### config.mk
export PLATFORM = asap7
export DESIGN_NAME = gate_bist_ctrl_flat
export DESIGN_NICKNAME = d
export VERILOG_FILES = /design/src/rtl/gate_bist_if.sv /design/src/rtl/gate_bist_ctrl.sv /design/src/flat_wrapper.sv
export SDC_FILE = /design/constraint.sdc
export NUM_CORES = 1
export LEC_CHECK = 0
export BUFFER_PORTS_ARGS = -buffer_cell BUFx2_ASAP7_75t_R
export CORE_UTILIZATION = 64
export CORNER = BC
export CTS_BUF_LIST = BUFx4_ASAP7_75t_R
export CTS_CLUSTER_SIZE = 16
export DETAILED_ROUTE_END_ITERATION = 10
export PLACE_DENSITY = 0.88
export SLEW_MARGIN = 15
export SYNTH_ARGS = -nofsm -noshare
export SYNTH_HDL_FRONTEND = slang
export SYNTH_SLANG_ARGS = --single-unit
### constraint.sdc
# times in ps, capacitances in fF
create_clock -name clk -period 500 [get_ports clk]
set_clock_uncertainty 5 [all_clocks]
set_input_delay 50 -clock clk [delete_from_list [all_inputs] [get_ports clk]]
set_output_delay 50 -clock clk [all_outputs]
set_load 2 [all_outputs]
### src/rtl/gate_bist_if.sv
// Host/gate-side signal bundle of the gate BIST controller.
// The master side is the test host plus the gate under test; the slave side is the controller.
interface gate_bist_if #(
    parameter int CNT_W = 8
);
    logic             start;
    logic             abort;
    logic             gate_s;
    logic             gate_a;
    logic             gate_b;
    logic             busy;
    logic             done;
    logic             pass;
    logic [3:0]       fail_vec;
    logic [CNT_W-1:0] pass_cnt;
    logic [CNT_W-1:0] fail_cnt;

    modport master (
        output start, abort, gate_s,
        input  gate_a, gate_b, busy, done, pass, fail_vec, pass_cnt, fail_cnt
    );

    modport slave (
        input  start, abort, gate_s,
        output gate_a, gate_b, busy, done, pass, fail_vec, pass_cnt, fail_cnt
    );
endinterface

### src/rtl/gate_bist_ctrl.sv
// Built-in self-test sequencer for one 2-input gate: walks the four input vectors,
// compares the gate output against TRUTH and keeps saturating pass/fail run counters.
module gate_bist_ctrl #(
    parameter logic [3:0] TRUTH  = 4'b1001,
    parameter int         SETTLE = 2,
    parameter int         CNT_W  = 8
) (
    input  logic        clk,
    input  logic        reset,
    gate_bist_if.slave  bus
);
    typedef enum logic [1:0] {
        ST_IDLE   = 2'd0,
        ST_SETTLE = 2'd1,
        ST_CHECK  = 2'd2,
        ST_DONE   = 2'd3
    } state_t;

    localparam logic [7:0]       SETTLE_LAST = 8'(SETTLE - 1);
    localparam logic [CNT_W-1:0] CNT_MAX     = {CNT_W{1'b1}};
    localparam logic [CNT_W-1:0] CNT_ONE     = {{(CNT_W-1){1'b0}}, 1'b1};

    state_t           state_q, state_d;
    logic [1:0]       idx_q, idx_d;
    logic [7:0]       cnt_q, cnt_d;
    logic             gate_a_q, gate_a_d;
    logic             gate_b_q, gate_b_d;
    logic             busy_q, busy_d;
    logic             done_q, done_d;
    logic             pass_q, pass_d;
    logic [3:0]       fail_vec_q, fail_vec_d;
    logic [CNT_W-1:0] pass_cnt_q, pass_cnt_d;
    logic [CNT_W-1:0] fail_cnt_q, fail_cnt_d;
    logic             mismatch_s;

    // Next-state and next-output computation; X on gate_s is scored as a mismatch.
    always_comb begin
        state_d    = state_q;
        idx_d      = idx_q;
        cnt_d      = cnt_q;
        gate_a_d   = gate_a_q;
        gate_b_d   = gate_b_q;
        pass_d     = pass_q;
        fail_vec_d = fail_vec_q;
        pass_cnt_d = pass_cnt_q;
        fail_cnt_d = fail_cnt_q;
        mismatch_s = (bus.gate_s !== TRUTH[idx_q]);

        case (state_q)
            ST_IDLE: begin
                gate_a_d = 1'b0;
                gate_b_d = 1'b0;
                if (bus.start) begin
                    state_d    = ST_SETTLE;
                    idx_d      = 2'd0;
                    cnt_d      = 8'd0;
                    fail_vec_d = 4'b0000;
                    pass_d     = 1'b0;
                end else begin
                    state_d = ST_IDLE;
                end
            end
            ST_SETTLE: begin
                if (bus.abort) begin
                    state_d  = ST_IDLE;
                    idx_d    = 2'd0;
                    cnt_d    = 8'd0;
                    gate_a_d = 1'b0;
                    gate_b_d = 1'b0;
                end else if (cnt_q == SETTLE_LAST) begin
                    state_d = ST_CHECK;
                    cnt_d   = 8'd0;
                end else begin
                    cnt_d = cnt_q + 8'd1;
                end
            end
            ST_CHECK: begin
                if (bus.abort) begin
                    state_d  = ST_IDLE;
                    idx_d    = 2'd0;
                    gate_a_d = 1'b0;
                    gate_b_d = 1'b0;
                end else begin
                    fail_vec_d[idx_q] = mismatch_s;
                    if (idx_q == 2'd3) begin
                        // Result and counters become visible together with the done pulse.
                        state_d = ST_DONE;
                        pass_d  = (fail_vec_d == 4'b0000);
                        if (fail_vec_d == 4'b0000) begin
                            if (pass_cnt_q != CNT_MAX) begin
                                pass_cnt_d = pass_cnt_q + CNT_ONE;
                            end else begin
                                pass_cnt_d = pass_cnt_q;
                            end
                        end else begin
                            if (fail_cnt_q != CNT_MAX) begin
                                fail_cnt_d = fail_cnt_q + CNT_ONE;
                            end else begin
                                fail_cnt_d = fail_cnt_q;
                            end
                        end
                    end else begin
                        state_d  = ST_SETTLE;
                        idx_d    = idx_q + 2'd1;
                        gate_a_d = idx_d[0];
                        gate_b_d = idx_d[1];
                    end
                end
            end
            ST_DONE: begin
                state_d  = ST_IDLE;
                idx_d    = 2'd0;
                gate_a_d = 1'b0;
                gate_b_d = 1'b0;
            end
            default: begin
                state_d  = ST_IDLE;
                idx_d    = 2'd0;
                cnt_d    = 8'd0;
                gate_a_d = 1'b0;
                gate_b_d = 1'b0;
            end
        endcase

        busy_d = (state_d == ST_SETTLE) || (state_d == ST_CHECK);
        done_d = (state_d == ST_DONE);
    end

    // State and registered-output flops.
    always_ff @(posedge clk or posedge reset) begin
        if (reset) begin
            state_q    <= ST_IDLE;
            idx_q      <= 2'd0;
            cnt_q      <= 8'd0;
            gate_a_q   <= 1'b0;
            gate_b_q   <= 1'b0;
            busy_q     <= 1'b0;
            done_q     <= 1'b0;
            pass_q     <= 1'b0;
            fail_vec_q <= 4'b0000;
            pass_cnt_q <= {CNT_W{1'b0}};
            fail_cnt_q <= {CNT_W{1'b0}};
        end else begin
            state_q    <= state_d;
            idx_q      <= idx_d;
            cnt_q      <= cnt_d;
            gate_a_q   <= gate_a_d;
            gate_b_q   <= gate_b_d;
            busy_q     <= busy_d;
            done_q     <= done_d;
            pass_q     <= pass_d;
            fail_vec_q <= fail_vec_d;
            pass_cnt_q <= pass_cnt_d;
            fail_cnt_q <= fail_cnt_d;
        end
    end

    assign bus.gate_a   = gate_a_q;
    assign bus.gate_b   = gate_b_q;
    assign bus.busy     = busy_q;
    assign bus.done     = done_q;
    assign bus.pass     = pass_q;
    assign bus.fail_vec = fail_vec_q;
    assign bus.pass_cnt = pass_cnt_q;
    assign bus.fail_cnt = fail_cnt_q;
endmodule

### src/flat_wrapper.sv
// flat-port wrapper written by rule: the top's interface ports become plain ports
module gate_bist_ctrl_flat 
#(
    parameter logic [3:0] TRUTH  = 4'b1001,
    parameter int         SETTLE = 2,
    parameter int         CNT_W  = 8
)
  (clk, reset, bus_start, bus_abort, bus_gate_s, bus_gate_a, bus_gate_b, bus_busy, bus_done, bus_pass, bus_fail_vec, bus_pass_cnt, bus_fail_cnt);
  gate_bist_if #(.CNT_W(CNT_W)) bus_i ();
  input  logic clk;
  input  logic reset;
  input wire logic [$bits(bus_i.start)-1:0] bus_start;
  input wire logic [$bits(bus_i.abort)-1:0] bus_abort;
  input wire logic [$bits(bus_i.gate_s)-1:0] bus_gate_s;
  output wire logic [$bits(bus_i.gate_a)-1:0] bus_gate_a;
  output wire logic [$bits(bus_i.gate_b)-1:0] bus_gate_b;
  output wire logic [$bits(bus_i.busy)-1:0] bus_busy;
  output wire logic [$bits(bus_i.done)-1:0] bus_done;
  output wire logic [$bits(bus_i.pass)-1:0] bus_pass;
  output wire logic [$bits(bus_i.fail_vec)-1:0] bus_fail_vec;
  output wire logic [$bits(bus_i.pass_cnt)-1:0] bus_pass_cnt;
  output wire logic [$bits(bus_i.fail_cnt)-1:0] bus_fail_cnt;
  assign bus_i.start = bus_start;
  assign bus_i.abort = bus_abort;
  assign bus_i.gate_s = bus_gate_s;
  assign bus_gate_a = bus_i.gate_a;
  assign bus_gate_b = bus_i.gate_b;
  assign bus_busy = bus_i.busy;
  assign bus_done = bus_i.done;
  assign bus_pass = bus_i.pass;
  assign bus_fail_vec = bus_i.fail_vec;
  assign bus_pass_cnt = bus_i.pass_cnt;
  assign bus_fail_cnt = bus_i.fail_cnt;
  gate_bist_ctrl #(.TRUTH(TRUTH), .SETTLE(SETTLE), .CNT_W(CNT_W)) u_core (.clk(clk), .reset(reset), .bus(bus_i));
endmodule
==> metrics.cfg, run 1 <==
[synth]
synth_fa_ha_area_frac = 0
synth_xor_area_frac = 0.0736
yosys.area.top_type = DFFASRHQNx1
synth_ff_type = DFFASRHQNx1
syn-instance-count = 202
ys_top_cells_by_area = DFFASRHQNx1 48%, INVx1 5.5%, AO21x1 3.9%
yosys.area_share.simple = 0.233
ys_types = 32
synth.avg_cell_area_um2 = 0.145
seq_area_frac_synth = 0.478
synthArstFlopShare = 1.00
ys_ff_latch = 37
synth_top_area_share = 0.478
synth_compound_area_frac = 0.128
yosys_warnings = 1
syn_area_um2 = 29.3
synth_comb_area_leader = simple AND/OR/NAND/NOR gates

[worst_setup_path]
cp-start-kind = flip-flop
crit_chain = INVx1, OR4x1, AO32x1, OR3x1, XNOR2x2
critPathMaxStageDelay_ps = 71
worst_setup_path_end_kind = flip-flop
cp.arrival_ps = 296
cp_data_required_time_ps = 526
criticalPathCategory = flip-flop to flip-flop
critPathMaxFanout = 19
crit_slowest_cell = DFFASRHQNx1

[route]
drt_pre_antenna_iters = 3
viasPerCell = 6.34
vias = 2011
ant_nets = 0
route.layer.m2.wl_um = 162
wl_per_cell_um = 1.48
wl_m4_um = 48
drt_iter0_drc = 36
drc = 0
routed_wl_um = 468
m3_length_um = 237

[global_routing]
grt_max_degree = 38
grt_pass1_wl_um = 803
first_global_vias = 1832
grt-ovfl-total = 0
grt_usage = 0.0811

[clocking]
cts_tree = built
cts_htree_levels = 2
root_buffer = BUFx4
numCtsBuffers = 5
clkLatencyLatePin_ps = 42
hold_buffers = 0
cts_sinks = 37
cts_setup_buffers = 0
clk_pin_slew_ps = 17
ctsLongestPathBuffers = 2
cts.repair.resized = 0

[place]
place_hpwl_um = 342
dpl_cell_area_um2 = 33.7
gp_congestion = 0.511
port_buffers = 29
post-place-cells = 309

[flow_run]
maxCapViolCount = 0

[floorplan]
die_h_um = 8.77
die_area_um2 = 76.9
ios = 30
die_x_um = 8.77
core_um2 = 43.4
initial_core_util = 0.676
row_count = 24

[final_layout]
stdcell_count = 317
final_cell_mix = 37 x INVx1, 37 x DFFASRHQNx1, 37 x TIEHIx1, 29 x BUFx2, 13 x AO21x1
diodes = 0
nNetsFinal = 273
final_util = 0.794
finalInstanceArea_um2 = 34.4
area_growth_syn_to_layout_pct = 17.4
drive_above_1_share = 0.257

[power_and_ir_drop]
p_leak_uw = 0.0173
p_per_area_mw_per_mm2 = 7230
ir_worst_vdd_mv = 2.08
power.total_uw = 249

[sta]
hold_violations = 0
period_needed_ps = 271
slew_headroom = 0.287
worst_pin_slew_ps = 228
fin_crit_sh = 0.541
fmax_mhz = 3690
rsz0062_at_grt = false
setup-violations-final = 0
setup_tns_ps = 0
drv_slew = 0

[hold_path]
hp-class = input pin to flip-flop

[outcome]
outcome = finished, final reports clean

==> per-layer routing <==
layer,up-vias,global-route usage,share of wire
M7,-,0,0
M6,0,0,0
M5,0,0.0337,0.043
M4,22,0.0279,0.10
M3,116,0.158,0.51
M2,1103,0.179,0.35
M1,770,-,-
==> synth_stat cells (2+ instances only) <==
master       number
AND2x2            7
AND3x1            9
AND4x1            6
AND4x2            3
AO21x1           13
AO32x1            6
AOI21x1           4
BUFx6f            3
DFFASRHQNx1      37
INVx1            37
INVx5             2
NAND2x1          11
NOR2x1            7
OA21x2            5
OAI21x1           6
OR2x2             2
OR3x1             7
OR4x1            11
OR5x1             3
XNOR2x1           5
XNOR2x2           5
XOR2x2            3
==> area by class of cell <==
class / count / area (um2)
Timing Repair Buffer: 29 / 2.11
Multi-Input combinational cell: 119 / 12.7
Sequential cell: 37 / 14.0
Inverter: 39 / 1.82
Clock inverter: 3 / 0.219
Tie cell: 37 / 1.62
Clock buffer: 5 / 0.510
Fill cell: 224 / 8.95
Tap cell: 48 / 1.40
==> sequential cells by signal, summed over array words and instances (netlist names) <==
name / count
u_core.bus.fail_cnt: 8
u_core.bus.pass_cnt: 8
u_core.cnt_q: 8
u_core.bus.fail_vec: 4
u_core.idx_q: 2
u_core.state_q: 2
u_core.bus.busy: 1
u_core.bus.done: 1
u_core.bus.gate_a: 1
u_core.bus.gate_b: 1
u_core.bus.pass: 1
==> worst max-delay path, delay by kind of cell, from the launching register on <==
family                    cells  cell delay, ps
AOI/OAI and AO/OA             1              63
DFF                           1              71
xor gates and xnor gates      1              22
and+or+nand+nor               2              67
buffers and inverters         1              29
==> power by group <==
part,internal (uW),leakage [uW],switching (uW)
clock network,26.9,0.000527,40.5
logic,34.4,0.0128,44.9
registers,87.0,0.00399,15.0
==> stage by stage <==
step                hold slack, ps  setup WS [ps]
floorplan                     32.8            292
global placement              34.5            237
detailed placement            34.8            233
CTS                           16.3            231
global route                  16.0            218
finish                        16.8            229
==> worst paths after layout <==
kind,slack (ps),cells past startpoint,end,startpoint
max in group asynchronous,397,2,u_core.bus.pass_cnt[5],reset
hold reg to reg,36,1,u_core.bus.pass_cnt[7],u_core.bus.pass_cnt[7]
hold / removal,17,2,u_core.bus.gate_b,bus_abort
setup / recovery,229,5,u_core.bus.pass_cnt[1],u_core.idx_q[0]
min in group asynchronous,58,2,u_core.cnt_q[7],reset
setup reg to reg,229,5,u_core.bus.pass_cnt[1],u_core.idx_q[0]
==> kinds of logic (layout without fill, tap and decap cells) <==
| logic type | Yosys count | in the layout |
|---|---|---|
| AO/OA/AOI/OAI | 35 | 35 |
| XOR/XNOR | 13 | 13 |
| buffers and inverters | 45 | 76 |
| flip-flops | 37 | 37 |
| other | 1 | 37 |
| AND/OR/NAND/NOR | 71 | 71 |
(Power assumes the default switching activity.)
==> inputs of run 2 (changes only) <==
Settings changed: CORE_UTILIZATION 64 to 59, PLACE_DENSITY 0.88 to 0.83.
Clock period 500 ps to 270 ps, I/O delays scaled along.
==> run 2 against run 1 <==
Net effect: sequential power up 78%; critical path depth is 1 higher; fmax rose by 10%; first-iteration DRC count down 2.8%; wire length up 7.7%; largest cell class unchanged; count of clock-buffer cells in the layout unchanged; power grew 86%; critical path type unchanged; setup slack got worse by 200 ps.
==> metrics.cfg, run 2 (synthesis results as in run 1) <==
[place]
place_hpwl_um = 380
port_buffers = 29
gp_congestion = 0.546
dpl_cell_area_um2 = 34.2

[worst_setup_path]
cp-start-kind = flip-flop
critPathMaxFanout = 12
path_delay_family = flip-flops
criticalPathCategory = flip-flop to flip-flop
crit_chain = INVx1, OR4x1, AO32x1, BUFx3, AND3x1, XNOR2x2
cp_data_required_time_ps = 293
reg2reg_from = u_core.idx_q[0]
crit_slowest_cell = DFFASRHQNx1
critPathMaxStageDelay_ps = 71
worst_setup_path_end_kind = flip-flop
cp.arrival_ps = 268
critical_path_buf_inv_count = 2
crit_start = u_core.idx_q[0]

[power_and_ir_drop]
p_leak_uw = 0.0178
p_per_area_mw_per_mm2 = 13300
ir_worst_vdd_mv = 3.47

[clocking]
cts_sinks = 37
clkLatencyLatePin_ps = 42
clk_pin_slew_ps = 17
cts_setup_buffers = 0
cts_htree_levels = 2
root_buffer = BUFx4
hold_buffers = 1
cts_tree = built
ctsLongestPathBuffers = 2
cts.repair.resized = 0
numCtsBuffers = 5

[sta]
setup-violations-final = 0
worst_pin_slew_ps = 107
fmax_mhz = 4080
drv_slew = 0
period_needed_ps = 245
slew_headroom = 0.665
rsz0062_at_grt = false
hold_violations = 0
fin_crit_sh = 0.908
setup_tns_ps = 0

[final_layout]
drive_above_1_share = 0.273
area_growth_syn_to_layout_pct = 19.2
finalInstanceArea_um2 = 35.0
diodes = 0
nNetsFinal = 279
final_cell_mix = 37 x INVx1, 37 x DFFASRHQNx1, 37 x TIEHIx1, 30 x BUFx2, 13 x AO21x1

[route]
viasPerCell = 6.34
wl_per_cell_um = 1.55
m3_length_um = 258
ant_nets = 0
routed_wl_um = 504
route.layer.m2.wl_um = 178
wl_m4_um = 48
drc = 0
vias = 2061
drt_iter0_drc = 35
drt_pre_antenna_iters = 3

[floorplan]
ios = 30
die_h_um = 9.05
initial_core_util = 0.619
row_count = 25
core_um2 = 47.4
die_x_um = 9.05
die_area_um2 = 81.9

[global_routing]
grt_max_degree = 21
first_global_vias = 1908
grt_usage = 0.0826
grt-ovfl-total = 0
grt_pass1_wl_um = 839

[outcome]
outcome = finished, final reports clean

[hold_path]
hp-class = input pin to asynchronous set/reset pin

[flow_run]
maxCapViolCount = 0

## run 2: metrics by stage
stage | hold slack (ps) | total power (uW) | util | setup WS [ps] | instances
final | 2.47 | 464 | 0.738 | 24.9 | 325
after global routing | 5.09 | 478 | 0.738 | 20.0 | 325
after CTS | 3.87 | 463 | 0.738 | 26.5 | 325
after detailed placement | 35.3 | 347 | 0.722 | 29.3 | 316
after global placement | 34.6 | 346 | 0.722 | 34.2 | 316
after floorplan | 17.6 | 335 | - | 62.3 | 238
## run 2: cell type report
cell class              count  area, um2
flip-flops and latches     37       14.0
well taps                  50       1.46
repair buffers             35       2.62
inverters                  39       1.82
clock buffers               5      0.510
fillers                   250       12.4
tie cells                  37       1.62
multi-input cells         119       12.7
clock inverters             3      0.175
## run 2: power breakdown
part / total [uW] / internal [uW] / leakage (uW) / switching, uW
Sequential: 182 / 161 / 0.00399 / 20.8
Clock: 119 / 48.0 / 0.000478 / 71.4
Combinational: 162 / 69.8 / 0.0133 / 92.6
## run 2: worst paths after layout
path                                     endpoint  slack (ps)  cells after the start
setup / recovery           u_core.bus.fail_cnt[2]          25                      6
hold / removal             u_core.bus.fail_cnt[4]           2                      2
setup reg to reg           u_core.bus.fail_cnt[2]          25                      6
hold reg to reg            u_core.bus.pass_cnt[7]          35                      1
max in group asynchronous  u_core.bus.pass_cnt[2]         193                      3
min in group clk                u_core.bus.gate_b           5                      3
## run 2: metal layers
metal / vias to the layer above / global-route usage / part of all wire
M6: 0 / 0 / 0
M4: 26 / 0.0279 / 0.095
M1: 779 / - / -
M7: - / 0 / 0
M5: 0 / 0.0298 / 0.038
M2: 1136 / 0.186 / 0.35
M3: 120 / 0.163 / 0.51
==> inputs of run 3 (changes only) <==
Settings changed: HOLD_SLACK_MARGIN from default to 15.0, MAX_ROUTING_LAYER from default to M5, SETUP_SLACK_MARGIN from default to 50.0.
==> run 3 against run 2 <==
Net effect: clock power is essentially flat; global-route usage rose by 2.4 points; combinational power rose by 15%; critical path depth unchanged; setup slack improved by 26 ps; sequential power about the same; highest routed layer unchanged; cell count is 6.5% higher; cell area up 5.7%; hold slack improved by 12 ps; critical path type unchanged; power is 4.9% higher; register-to-register slack improved by 26 ps.
==> metrics.cfg, run 3 (synthesis results as in run 1) <==
[final_layout]
fillers = 234
drive_above_1_share = 0.331
seq_area_um2 = 14.0
area_growth_syn_to_layout_pct = 25.9
finalInstanceArea_um2 = 36.9
nNetsFinal = 301
stdcell_count = 346
diodes = 0
multi_input_area_um2 = 12.7
final_cell_mix = 37 x DFFASRHQNx1, 37 x TIEHIx1, 36 x INVx1, 33 x BUFx2, 22 x BUFx3

[floorplan]
initial_core_util = 0.619
row_count = 25
core_um2 = 47.4
ios = 30
die_area_um2 = 81.9
die_x_um = 9.05
die_h_um = 9.05

[place]
port_buffers = 29
post-place-cells = 316
gp_congestion = 0.589
dpl_cell_area_um2 = 34.2
place_hpwl_um = 373

[worst_setup_path]
critical_path_buf_inv_count = 2
critPathMaxStageDelay_ps = 57
critPathMaxFanout = 6
cp.arrival_ps = 241
criticalPathCategory = flip-flop to flip-flop
crit_slowest_cell = DFFASRHQNx1
cp_data_required_time_ps = 292
worst_setup_path_end_kind = flip-flop
path_delay_family = simple AND/OR/NAND/NOR gates
crit_chain = BUFx3, OR5x2, INVx5, OA21x2, AND4x2, XNOR2x1
cp-start-kind = flip-flop

[outcome]
outcome = finished, final reports clean

[power_and_ir_drop]
ir_worst_vdd_mv = 3.31
p_leak_uw = 0.0206
p_per_area_mw_per_mm2 = 13200

[global_routing]
first_global_vias = 1887
grt_pass1_wl_um = 832
grt_max_degree = 21
grt-ovfl-total = 0
grt_usage = 0.107

[route]
routed_wl_um = 518
wl_per_cell_um = 1.50
viasPerCell = 6.00
vias = 2076
drt_iter0_drc = 19
drt_pre_antenna_iters = 3
ant_nets = 0
drc = 0

[sta]
hold_violations = 0
worst_pin_slew_ps = 108
setup_tns_ps = 0
slew_headroom = 0.662
drv_slew = 0
fmax_mhz = 4570
fin_crit_sh = 0.810
setup-violations-final = 0
rsz0062_at_grt = true
period_needed_ps = 219

[clocking]
cts_tree = built
cts_htree_levels = 2
clkLatencyLatePin_ps = 42
cts_sinks = 37
clk_pin_slew_ps = 17
root_buffer = BUFx4
ctsLongestPathBuffers = 2
numCtsBuffers = 5

[flow_run]
maxCapViolCount = 0

[hold_path]
hp-class = input pin to asynchronous set/reset pin

## run 3: cell types whose count changed in the layout (fill, tap and decap cells not counted)
cell	previous run	this run
INVx2	3	2
BUFx4	5	6
BUFx6f	0	1
BUFx3	5	22
BUFx2	30	33
BUFx4f	0	1
INVx1	37	36
AO32x1	6	5
AO32x2	0	1
## run 3: routing by layer
metal / GRT usage / vias to the layer above / wire length, um / share of wire
M1: - / 821 / - / -
M2: 0.176 / 1105 / 182 / 0.35
M3: 0.165 / 126 / 264 / 0.51
M4: 0.0305 / 24 / 50 / 0.097
M5: 0.0303 / 0 / 20 / 0.039
M6: - / 0 / 0 / 0
M7: - / - / 0 / 0
## run 3: area by class of cell
type	instances	area share
sequential	37	0.380
multi-input combinational	119	0.345
timing repair buffer	57	0.124
inverter	39	0.0497
tie	37	0.0438
tap	50	0.0395
clock buffer	6	0.0166
clock inverter	1	0.00158
## run 3: final timing paths
| path | start | to | slack, ps | depth (start not counted) |
|---|---|---|---|---|
| max | u_core.idx_q[1] | u_core.bus.fail_cnt[3] | 51 | 6 |
| min | reset | u_core.bus.fail_cnt[3] | 14 | 3 |
| max reg2reg | u_core.idx_q[1] | u_core.bus.fail_cnt[3] | 51 | 6 |
| min reg2reg | u_core.bus.pass_cnt[7] | u_core.bus.pass_cnt[7] | 37 | 1 |
| max in group asynchronous | reset | u_core.cnt_q[0] | 178 | 4 |
| min in group clk | bus_abort | u_core.bus.gate_b | 17 | 4 |
## run 3: worst reg2reg max path, stage by stage (launching register included)
cell         delay [ps]
DFFASRHQNx1          57
BUFx3                21
OR5x2                41
INVx5                11
OA21x2               25
AND4x2               29
XNOR2x1              16
## run 3: where the power goes
group | internal, uW | switching, uW
combinational | 86.0 | 101
sequential | 161 | 17.6
clock | 54.4 | 66.4
## run 3: per-stage QoR
step / util / hold slack [ps] / worst slack [ps] / power, uW
final: 0.780 / 14.3 / 51.3 / 486
after detailed placement: 0.722 / 36.3 / 30.7 / 348
after global routing: 0.780 / 18.2 / 47.9 / 500
after global placement: 0.722 / 34.6 / 34.1 / 346
after CTS: 0.762 / 16.1 / 50.6 / 476
after floorplan: - / 17.6 / 62.3 / 335
## run 3: timing repair
action                     4_1_cts  5_1_grt
hold endpoints to repair        24        0
setup endpoints to repair       14        6
setup buffers                   10        9
resized for setup                3        0
pin swaps                        0        4
hold buffers                     4        0
